===== src/rtl/ef_smsdac_pkg.sv =====
// rtl/ef_smsdac_pkg.sv - shared types and constants for the mismatch-shaping DAC controller
package ef_smsdac_pkg;

  typedef enum logic [1:0] {
    IDLE  = 2'd0,
    SEED  = 2'd1,
    FLUSH = 2'd2,
    RUN   = 2'd3
  } state_t;

  localparam logic [1:0] MODE_OFF    = 2'b00;
  localparam logic [1:0] MODE_RAND   = 2'b01;
  localparam logic [1:0] MODE_TOGGLE = 2'b10;

  localparam int             LFSR_W            = 16;
  localparam logic [LFSR_W-1:0] LFSR_DEFAULT_SEED = 16'h0001;

  // Fibonacci taps for x^16 + x^14 + x^13 + x^11 + 1
  localparam int TAP_A = 15;
  localparam int TAP_B = 13;
  localparam int TAP_C = 12;
  localparam int TAP_D = 10;

  function automatic logic [LFSR_W-1:0] lfsr_step(input logic [LFSR_W-1:0] q);
    return {q[LFSR_W-2:0], q[TAP_A] ^ q[TAP_B] ^ q[TAP_C] ^ q[TAP_D]};
  endfunction

endpackage


===== src/rtl/ef_smsdac_lfsr16.sv =====
// rtl/ef_smsdac_lfsr16.sv - 16-bit Fibonacci LFSR with seed load and zero-seed guard
module ef_smsdac_lfsr16
  import ef_smsdac_pkg::*;
(
  input  logic              clk,
  input  logic              rst_b,
  input  logic              load,
  input  logic [LFSR_W-1:0] seed,
  input  logic              adv,
  output logic [LFSR_W-1:0] q,
  output logic [LFSR_W-1:0] q_next
);

  assign q_next = lfsr_step(q);

  // An all-zero state would lock up, so a zero seed falls back to the default
  always_ff @(posedge clk or negedge rst_b) begin
    if (!rst_b) begin
      q <= LFSR_DEFAULT_SEED;
    end else if (load) begin
      q <= (seed == '0) ? LFSR_DEFAULT_SEED : seed;
    end else if (adv) begin
      q <= q_next;
    end
  end

endmodule


===== src/rtl/ef_smsdac_mse_ctrl.sv =====
// rtl/ef_smsdac_mse_ctrl.sv - sample timing, input handshake and r-bit generation for the MSE DAC
module ef_smsdac_mse_ctrl
  import ef_smsdac_pkg::*;
#(
  parameter int NSB   = 7,
  parameter int DW    = 4,
  parameter int DIV_W = 8
) (
  input  logic             clk,
  input  logic             rst_b,
  input  logic             cfg_en,
  input  logic [1:0]       cfg_mode,
  input  logic [DIV_W-1:0] cfg_div,
  input  logic [15:0]      cfg_seed,
  input  logic [DW-1:0]    din,
  input  logic             din_valid,
  output logic             din_ready,
  output logic [DW-1:0]    dout,
  output logic [NSB-1:0]   r,
  output logic             sample_en,
  output logic             sb_rst_b,
  output logic             underflow
);

  state_t            state, state_nxt;
  logic              flush_cnt;
  logic [DIV_W-1:0]  div_cnt;
  logic              toggle;
  logic              slot;
  logic              transfer;
  logic [LFSR_W-1:0] lfsr_q, lfsr_q_next;
  logic              unused_lfsr;

  assign slot      = (state == RUN) && (div_cnt == '0);
  assign din_ready = slot;
  assign transfer  = din_valid & slot;

  ef_smsdac_lfsr16 u_lfsr (
    .clk    (clk),
    .rst_b  (rst_b),
    .load   (state == SEED),
    .seed   (cfg_seed),
    .adv    (slot),
    .q      (lfsr_q),
    .q_next (lfsr_q_next)
  );

  assign unused_lfsr = ^{lfsr_q, lfsr_q_next};

  always_comb begin
    state_nxt = state;
    case (state)
      IDLE:    state_nxt = SEED;
      SEED:    state_nxt = FLUSH;
      FLUSH:   state_nxt = flush_cnt ? RUN : FLUSH;
      RUN:     state_nxt = RUN;
      default: state_nxt = IDLE;
    endcase
    if (!cfg_en) state_nxt = IDLE;
  end

  always_ff @(posedge clk or negedge rst_b) begin
    if (!rst_b) begin
      state     <= IDLE;
      flush_cnt <= 1'b0;
      div_cnt   <= '0;
      toggle    <= 1'b0;
      dout      <= '0;
      r         <= '0;
      sample_en <= 1'b0;
      sb_rst_b  <= 1'b0;
      underflow <= 1'b0;
    end else begin
      state     <= state_nxt;
      sb_rst_b  <= (state_nxt == RUN);
      sample_en <= slot && cfg_en;
      flush_cnt <= (state == FLUSH) ? ~flush_cnt : 1'b0;

      if (state == FLUSH && state_nxt == RUN) begin
        div_cnt <= cfg_div;
      end else if (state == RUN) begin
        div_cnt <= slot ? cfg_div : div_cnt - 1'b1;
      end

      // A slot coinciding with cfg_en falling still consumes din and steps the LFSR
      if (state == SEED) begin
        toggle    <= 1'b0;
        underflow <= 1'b0;
        dout      <= '0;
      end else if (slot) begin
        if (transfer) dout <= din;
        else          underflow <= 1'b1;
        if (cfg_mode == MODE_TOGGLE) toggle <= ~toggle;
      end

      if (!cfg_en) begin
        r <= '0;
      end else if (slot) begin
        case (cfg_mode)
          MODE_OFF:    r <= '0;
          MODE_TOGGLE: r <= {NSB{~toggle}};
          default:     r <= lfsr_q_next[NSB-1:0];
        endcase
      end
    end
  end

endmodule


===== config.mk =====
export PLATFORM = asap7
export DESIGN_NAME = ef_smsdac_mse_ctrl
export DESIGN_NICKNAME = d
export VERILOG_FILES = /design/src/rtl/ef_smsdac_pkg.sv /design/src/rtl/ef_smsdac_lfsr16.sv /design/src/rtl/ef_smsdac_mse_ctrl.sv
export SDC_FILE = /design/constraint.sdc
export NUM_CORES = 1
export LEC_CHECK = 0
export ABC_AREA = 1
export BUFFER_PORTS_ARGS = -buffer_cell BUFx4_ASAP7_75t_R
export CAP_MARGIN = 20
export CELL_PAD_IN_SITES_DETAIL_PLACEMENT = 1
export CELL_PAD_IN_SITES_GLOBAL_PLACEMENT = 2
export CORE_AREA = 1 1 9 13.1
export CORNER = TC
export CTS_CLUSTER_SIZE = 25
export DETAILED_ROUTE_END_ITERATION = 7
export DIE_AREA = 0 0 10 14.1
export HOLD_SLACK_MARGIN = 3.0
export PLACE_DENSITY = 0.81
export SLEW_MARGIN = 20
export SYNTH_ARGS = -nofsm -noshare
export SYNTH_HDL_FRONTEND = slang
export SYNTH_SLANG_ARGS = --single-unit

===== constraint.sdc =====
# times in ps, capacitances in fF
create_clock -name clk -period 530 [get_ports clk]
set_input_delay 53 -clock clk [delete_from_list [all_inputs] [get_ports clk]]
set_output_delay 53 -clock clk [all_outputs]
set_load 3 [all_outputs]

==> results of run 1 <==
metal layers:
layer | wire, microns | up-vias
M2 | 242 | 1315
M1 | - | 976
M6 | 0 | 0
M5 | 31 | 0
M7 | 0 | -
M3 | 347 | 97
M4 | 40 | 33
flip-flops by register name, summed over array words and instances (netlist names):
| signal | flops |
|---|---|
| dout | 4 |
| div_cnt | 8 |
| sample_en | 1 |
| underflow | 1 |
| u_lfsr.q | 16 |
| r | 7 |
| sb_rst_b | 1 |
| toggle | 1 |
| state | 2 |
| flush_cnt | 1 |
cells in the mapped netlist, types with 2 or more instances:
library cell,instances,area (sq um)
AND2x2,5,0.4374
AND3x1,3,0.2624
AO21x1,33,2.887
AOI21x1,11,1.283
BUFx2,5,0.3645
BUFx6f,3,0.4374
DFFASRHQNx1,42,15.92
INVx1,35,1.531
INVx2,3,0.1750
NAND2x1,15,1.312
NAND2x2,3,0.4374
NAND3x2,2,0.5832
NOR2x1,48,4.199
NOR2x2,5,0.7290
NOR3x1,5,0.8019
OAI21x1,24,2.799
OAI22x1,7,1.021
OR2x2,3,0.2624
XOR2x2,8,1.283
kinds of logic (layout without fill, tap and decap cells):
logic type,Yosys count,count (layout),synth area share [%]
flops,42,42,42.54
simple gates,91,91,24.85
buf+inv,49,97,7.441
compound gates,76,76,21.62
xor+xnor,8,8,3.428
other cells,1,42,0.1169
path summary, 6_finish.rpt:
kind	startpoint	end	slack, ps
max in group asynchronous	rst_b	u_lfsr.q[0]	464
min	rst_b	r[4]	11
min reg2reg	dout[2]	dout[2]	56
max	div_cnt[0]	din_ready	187
max reg2reg	state[0]	div_cnt[2]	208
min in group clk	cfg_div[0]	div_cnt[0]	23
layout make-up:
| class | count | share of cell area, % |
|---|---|---|
| multi-input combinational | 175 | 39.87 |
| sequential | 42 | 33.99 |
| timing repair buffer | 49 | 10.64 |
| tap | 88 | 5.478 |
| inverter | 40 | 4.046 |
| tie | 42 | 3.922 |
| clock buffer | 8 | 2.054 |
critical path: cells and delay by family (launching register included):
family / cells / cell delay (ps)
DFF: 1 / 81
and+or+nand+nor: 4 / 112
buffers and inverters: 1 / 39
power by group:
group	leakage, nW	switching (mW)	total [mW]	internal (mW)
logic	24.5	0.0964	0.191	0.0951
clock network	1.21	0.0300	0.0631	0.0331
registers	6.49	0.0316	0.145	0.113
total	32.2	0.158	0.399	0.241
==> impl_metrics.yaml, run 1 <==
drt:
  wl_per_cell_microns: 1.489
  routed_wirelength_microns: 661
  antenna_left: 0
  avgViaCountPerCell: 5.453
  vias: 2421
  first_pass_iters: 2
  route.detailed.drc: 0
  drt_iter0_drc: 46
yosys:
  synthFlopType: "DFFASRHQNx1"
  async_reset_ff_share_pct: 100.0
  ys_ff_latch: 42
  syn_area_sq_um: 37.43
  synth_cell_types: 26
  yosys_warnings: 1
  synth_cells: 267
  avgSynthCellArea_sq_um: 0.1402
  seq_area_frac_synth_pct: 42.54
timing:
  max-slew-margin-rel_pct: 54.38
  slew_violations: 0
  finalSetupTns_ps: 0
  setup_viol: 0
  fin_hold_ws_ps: 10.74
  worst_slack_ps: 187.4
  report.final.hold_viol_count: 0
  skew_ps: 3.526
  rsz0062_at_grt: "no"
  period_share_pct: 64.63
  worst_pin_slew_ps: 146.0
  layout_min_cycle_time_ps: 342.6
  max_freq_ghz: 2.919
global_routing:
  m3_usage_pct: 13.55
  m2_usage_pct: 12.69
  grt_pass1_vias: 2548
  grt_util_all_layers_pct: 6.372
  grt_overflow: 0
  grt_max_degree: 43
  grt_busiest_layer: "M3"
  grt_pass1_wl_microns: 1138
  m4_usage_pct: 2.067
clock_network:
  clock-root-buffer: "BUFx4"
  clock_latency_ps: 57
  cts_setup_buffers: 0
  clk_pin_slew_ps: 23
  cts_tree: "done"
  cts_resized: 0
  cts_buffer_depth: 2
  hold_buffers: 0
  numCtsBuffers: 5
  htreeDepth: 2
  cts_sinks: 42
die:
  die_y_microns: 14.10
  die_area_sq_um: 141.0
  start_util_pct: 39.69
  fp.dieW_microns: 10
  row_count: 44
  core_sq_um: 94.30
  io_pins: 49
layout:
  drive_gt1_share_pct: 25.28
  fin_nets: 389
  multi_input_area_sq_um: 18.68
  area_delta_synth_final_pct: 25.16
  final_cell_mix: "53 x BUFx4, 48 x NOR2x1, 42 x DFFASRHQNx1, 42 x TIEHIx1, 35 x INVx1"
  filler_cell_count: 657
  seq_area_sq_um: 15.92
  diodes: 0
  finalInstanceArea_sq_um: 46.85
  fin_cells: 444
  fin_util_pct: 49.68
  final_common_cell: "BUFx4"
power_and_ir_drop:
  power.leakage_nw: 32.20
  pwr_density_cell_nw_per_um2: 8527
  total_power_mw: 0.3995
  ir_drop_uv: 1947
placement:
  portBuffers: 48
  placed_cells: 436
  routabilityCongestion: 0.5022
  hpwl_microns: 516.4
  pre_cts_ws_ps: 206.0
  place_area_sq_um: 45.88
critical_path:
  start_kind: "register"
  cp.arrival_ps: 290
  critPathSlowestCell: "DFFASRHQNx1"
  crit_path_end_kind: "primary output"
  path_max_fanout: 5
  crit_top_cell: "NAND2x2"
  worstSetupPathType: "reg -> out"
  crit_chain: "NAND2x2 -> NOR2x2 -> NAND2x2 -> NOR2x1 -> BUFx4"
  cpPeakStageDelay_ps: 81
  crit_required_ps: 477
  r2r_cells: 7
status:
  status: "complete, no violations"
hold_path:
  hp-class: "in -> async"
job:
  cap_violations: 0
Note: power is estimated with default switching activity, not from simulation.
==> run 2: changes to the inputs <==
CORE_AREA = 1 1 9.3 13.5   (was 1 1 9 13.1)
DIE_AREA = 0 0 10.3 14.5   (was 0 0 10 14.1)
PLACE_DENSITY = 0.76   (was 0.81)
clock period = 347 ps   (was 530 ps; I/O delays follow)
==> impl_metrics.yaml, run 2 (synthesized netlist as in run 1, its figures left out) <==
die:
  die_area_sq_um: 149.4
  die_y_microns: 14.50
  row_count: 46
  fp.dieW_microns: 10.30
  start_util_pct: 36.47
  core_sq_um: 102.6
  io_pins: 49
drt:
  wl_m4_microns: 36
  route.m3.wl_microns: 387
  route.detailed.drc: 0
  antenna_left: 0
  first_pass_iters: 2
  drt-m2-wl_microns: 261
  top_layer: "M5"
  drt_iter0_drc: 32
  wl_per_cell_microns: 1.561
  routed_wirelength_microns: 712
  vias: 2514
  avgViaCountPerCell: 5.513
critical_path:
  start_kind: "register"
  crit_path_end_kind: "primary output"
  path_max_fanout: 5
  crit_family: "simple AND/OR/NAND/NOR gates"
  crit_required_ps: 312
  crit_top_cell: "NAND2x2"
  worstReg2RegStart: "div_cnt[0]"
  startpoint: "div_cnt[0]"
  critPathSlowestCell: "DFFASRHQNx1"
  cp.arrival_ps: 286
  crit_chain: "NAND2x2 -> NOR2x2 -> NAND2x2 -> NOR2x1 -> BUFx4"
  worstSetupPathType: "reg -> out"
  crit_buf_inv: 1
  cpPeakStageDelay_ps: 81
timing:
  worst_pin_slew_ps: 140.2
  period_share_pct: 92.39
  layout_min_cycle_time_ps: 320.6
  report.final.hold_viol_count: 0
  finalSetupTns_ps: 0
  rsz0062_at_grt: "no"
  max_freq_ghz: 3.119
  setup_viol: 0
  skew_ps: 2.799
  fin_hold_ws_ps: 5.206
  max-slew-margin-rel_pct: 56.17
  slew_violations: 0
layout:
  seq_area_sq_um: 15.92
  reg_top3: "u_lfsr.q: 16 flops, div_cnt: 8 flops, r: 7 flops"
  drive_gt1_share_pct: 26.92
  final_cell_mix: "53 x BUFx4, 48 x NOR2x1, 42 x DFFASRHQNx1, 42 x TIEHIx1, 35 x INVx1"
  area_delta_synth_final_pct: 26.76
  filler_cell_count: 712
  regMostFlops: "u_lfsr.q"
  diodes: 0
  largest_reg_flops: 16
  multi_input_area_sq_um: 18.68
  final_common_cell: "BUFx4"
  fin_nets: 398
power_and_ir_drop:
  power.leakage_nw: 32.67
  ir_drop_uv: 2232
  pwr_density_cell_nw_per_um2: 12630
clock_network:
  cts_sinks: 42
  clock_latency_ps: 56
  cts_tree: "done"
  numCtsBuffers: 5
  cts_buffer_depth: 2
  clk_pin_slew_ps: 23
  clock-root-buffer: "BUFx4"
  htreeDepth: 2
  cts_setup_buffers: 0
global_routing:
  grt_pass1_wl_microns: 1200
  grt_util_all_layers_pct: 6.203
  grt_max_degree: 43
  grt_pass1_vias: 2638
  grt_overflow: 0
placement:
  portBuffers: 48
  hpwl_microns: 553.6
  routabilityCongestion: 0.5276
status:
  status: "complete, no violations"
job:
  cap_violations: 0
hold_path:
  min_from: "cfg_div[6]"
  hp-class: "in -> reg"
## run 2: changes by cell type in the layout (fill, tap and decap cells not counted)
| cell | change |
|---|---|
| BUFx2 | +6 |
| BUFx3 | +2 |
| BUFx10 | -1 |
| INVx3 | +1 |
## run 2: area by class of cell
type	count	share of cell area, %
Clock buffer	6	1.444
Clock inverter	1	0.1537
Inverter	40	3.995
Multi-Input combinational cell	175	39.37
Sequential cell	42	33.56
Tap cell	92	5.655
Tie cell	42	3.872
Timing Repair Buffer	58	11.95
## run 2: repair_timing
item,4_1_cts,5_1_grt
hold buffers,6,1
gates resized for setup,0,0
endpoints found under the hold margin,46,1
## run 2: per-layer routing
metal,track usage (%),vias to the layer above
M1,-,993
M2,12.26,1407
M3,13.63,80
M4,1.918,34
M5,2.214,0
M6,0,0
M7,0,-
## run 2: stage by stage
step                cell area (sq um)  power (mW)  utilization, %  worst slack (ps)  instances
global route                    47.44      0.6253           46.23             12.23        456
global placement                46.17      0.5167           45.00             41.84        442
detailed placement              46.17      0.5205           45.00             35.06        442
floorplan                       39.22      0.4833               -             72.08        308
finish                          47.44      0.5993           46.23             26.41        456
CTS                             47.37      0.6046           46.16             23.15        455
## run 2: worst register-to-register path: stages, from the launching register on
cell	delay [ps]
DFFASRHQNx1	81
NAND2x2	32
NOR2x2	26
NAND3x2	42
NAND2x2	62
NOR2x1	28
AO21x1	20
## run 2: worst paths after layout
kind                                      to  slack, ps  cells past startpoint
worst min-delay path              div_cnt[6]          5                      3
worst max register to register  u_lfsr.q[12]         39                      6
max in group asynchronous        u_lfsr.q[0]        276                      2
worst min register to register       dout[1]         56                      1
min in group asynchronous          sample_en          7                      2
worst max-delay path               din_ready         26                      5
## run 2: where the power goes
group | switching (mW) | internal (mW) | leakage, nW
registers | 0.0488 | 0.173 | 6.49
logic | 0.147 | 0.147 | 25.3
clock network | 0.0464 | 0.0370 | 0.912
==> run 3: changes to the inputs <==
CAP_MARGIN = default   (was 20)
HOLD_SLACK_MARGIN = 10.0   (was 3.0)
==> impl_metrics.yaml, run 3 (synthesized netlist as in run 1, its figures left out) <==
timing:
  slew_violations: 0
  max-slew-margin-rel_pct: 56.17
  skew_ps: 2.772
  period_share_pct: 92.33
  setup_viol: 0
  rsz0062_at_grt: "no"
  report.final.hold_viol_count: 0
  layout_min_cycle_time_ps: 320.4
  finalSetupTns_ps: 0
  max_freq_ghz: 3.121
  worst_pin_slew_ps: 140.3
global_routing:
  grt_pass1_wl_microns: 1206
  grt_busiest_layer: "M3"
  grt_overflow: 0
  m2_usage_pct: 12.11
  grt_util_all_layers_pct: 6.231
  m3_usage_pct: 13.84
  m4_usage_pct: 1.918
  grt_pass1_vias: 2678
  grt_max_degree: 43
critical_path:
  reg2reg_slack_ps: 40
  critPathSlowestCell: "DFFASRHQNx1"
  r2r_cells: 6
  crit_chain: "NAND2x2 -> NOR2x2 -> NAND2x2 -> NOR2x1 -> BUFx4"
  startpoint: "div_cnt[0]"
  crit_required_ps: 312
  start_kind: "register"
  worstReg2RegStart: "div_cnt[0]"
  crit_top_cell: "NAND2x2"
  cp.arrival_ps: 286
  crit_path_end_kind: "primary output"
  path_max_fanout: 5
  worstSetupPathType: "reg -> out"
  cpPeakStageDelay_ps: 81
  r2r_end: "u_lfsr.q[12]"
power_and_ir_drop:
  seqPwrFrac_pct: 37.0
  pwr_density_cell_nw_per_um2: 12520
  clkPwrFrac_pct: 13.9
  pwr-share-comb_pct: 49.2
  swShare_pct: 40.38
  power.internal_mw: 0.3579
  power.leakage_nw: 33.15
  p_switching_mw: 0.2424
  ir_drop_uv: 2229
layout:
  diodes: 0
  area_delta_synth_final_pct: 28.13
  fin_nets: 405
  reg_top3: "u_lfsr.q: 16 flops, div_cnt: 8 flops, r: 7 flops"
  largest_reg_flops: 16
  drive_gt1_share_pct: 28.30
  seq_area_sq_um: 15.92
  final_cell_mix: "53 x BUFx4, 48 x NOR2x1, 42 x DFFASRHQNx1, 42 x TIEHIx1, 35 x INVx1"
  finalInstanceArea_sq_um: 47.95
  final_common_cell: "BUFx4"
  multi_input_area_sq_um: 18.68
  filler_cell_count: 712
  regMostFlops: "u_lfsr.q"
die:
  core_sq_um: 102.6
  fp.dieW_microns: 10.30
  die_area_sq_um: 149.4
  row_count: 46
  start_util_pct: 36.47
  io_pins: 49
  die_y_microns: 14.50
clock_network:
  cts_buffer_depth: 2
  clk_pin_slew_ps: 24
  htreeDepth: 2
  cts_tree: "done"
  cts_setup_buffers: 0
  numCtsBuffers: 5
  clock_latency_ps: 56
  hold_buffers: 13
  cts_resized: 0
  cts_sinks: 42
  clock-root-buffer: "BUFx4"
hold_path:
  hold_depth: 3
  hold-path-endpoint: "r[0]"
  hp-class: "in -> reg"
  min_from: "cfg_mode[0]"
placement:
  hpwl_microns: 553.6
  portBuffers: 48
  routabilityCongestion: 0.5276
  place_area_sq_um: 46.17
drt:
  avgViaCountPerCell: 5.475
  first_pass_iters: 2
  route.detailed.drc: 0
  wl_per_cell_microns: 1.538
  vias: 2535
  drt_iter0_drc: 31
  antenna_left: 0
  routed_wirelength_microns: 712
status:
  status: "complete, no violations"
job:
  cap_violations: 0
==> run 3: stage by stage <==
stage / util (%) / hold WS, ps / power [mW] / std cells / worst slack [ps]
final: 46.73 / 15.41 / 0.6003 / 463 / 26.62
after global routing: 46.73 / 14.17 / 0.6266 / 463 / 12.23
after CTS: 46.66 / 10.16 / 0.6059 / 462 / 23.15
after detailed placement: 45.00 / 56.80 / 0.5205 / 442 / 35.06
after global placement: 45.00 / 56.16 / 0.5167 / 442 / 41.84
after floorplan: - / 8.032 / 0.4833 / 308 / 72.08
==> run 3: final cells by class <==
class,count,share of cell area (%)
Inverter,40,3.953
Clock buffer,6,1.429
Timing Repair Buffer,65,12.89
Tie cell,42,3.831
Clock inverter,1,0.1520
Multi-Input combinational cell,175,38.95
Sequential cell,42,33.20
Tap cell,92,5.594
==> run 3: power by group through the flow <==
stage / Sequential [mW] / Clock (mW) / Combinational (mW)
floorplan: 0.220 / 0 / 0.264
global placement: 0.226 / 0 / 0.291
detailed placement: 0.226 / 0 / 0.295
CTS: 0.223 / 0.0855 / 0.298
global route: 0.226 / 0.0887 / 0.312
finish: 0.222 / 0.0833 / 0.295
==> run 3: worst max-delay path, delay by kind of cell, from the launching register on <==
family / cells / cell delay, ps
and+or+nand+nor: 4 / 109
DFF: 1 / 81
buffers and inverters: 1 / 38
==> run 3: worst max path at each step <==
stage	endpoint	slack [ps]	cells past startpoint
floorplan	div_cnt[5]	72	7
global placement	u_lfsr.q[0]	42	6
detailed placement	u_lfsr.q[0]	35	6
CTS	din_ready	23	5
global route	din_ready	12	5
finish	din_ready	27	5
==> run 3: per-layer routing <==
metal / vias to the layer above / share of wire [%] / wire length, microns
M7: - / 0 / 0
M6: 0 / 0 / 0
M5: 0 / 3.8 / 27
M4: 34 / 5.8 / 41
M3: 95 / 54 / 388
M2: 1399 / 36 / 255
M1: 1007 / - / -
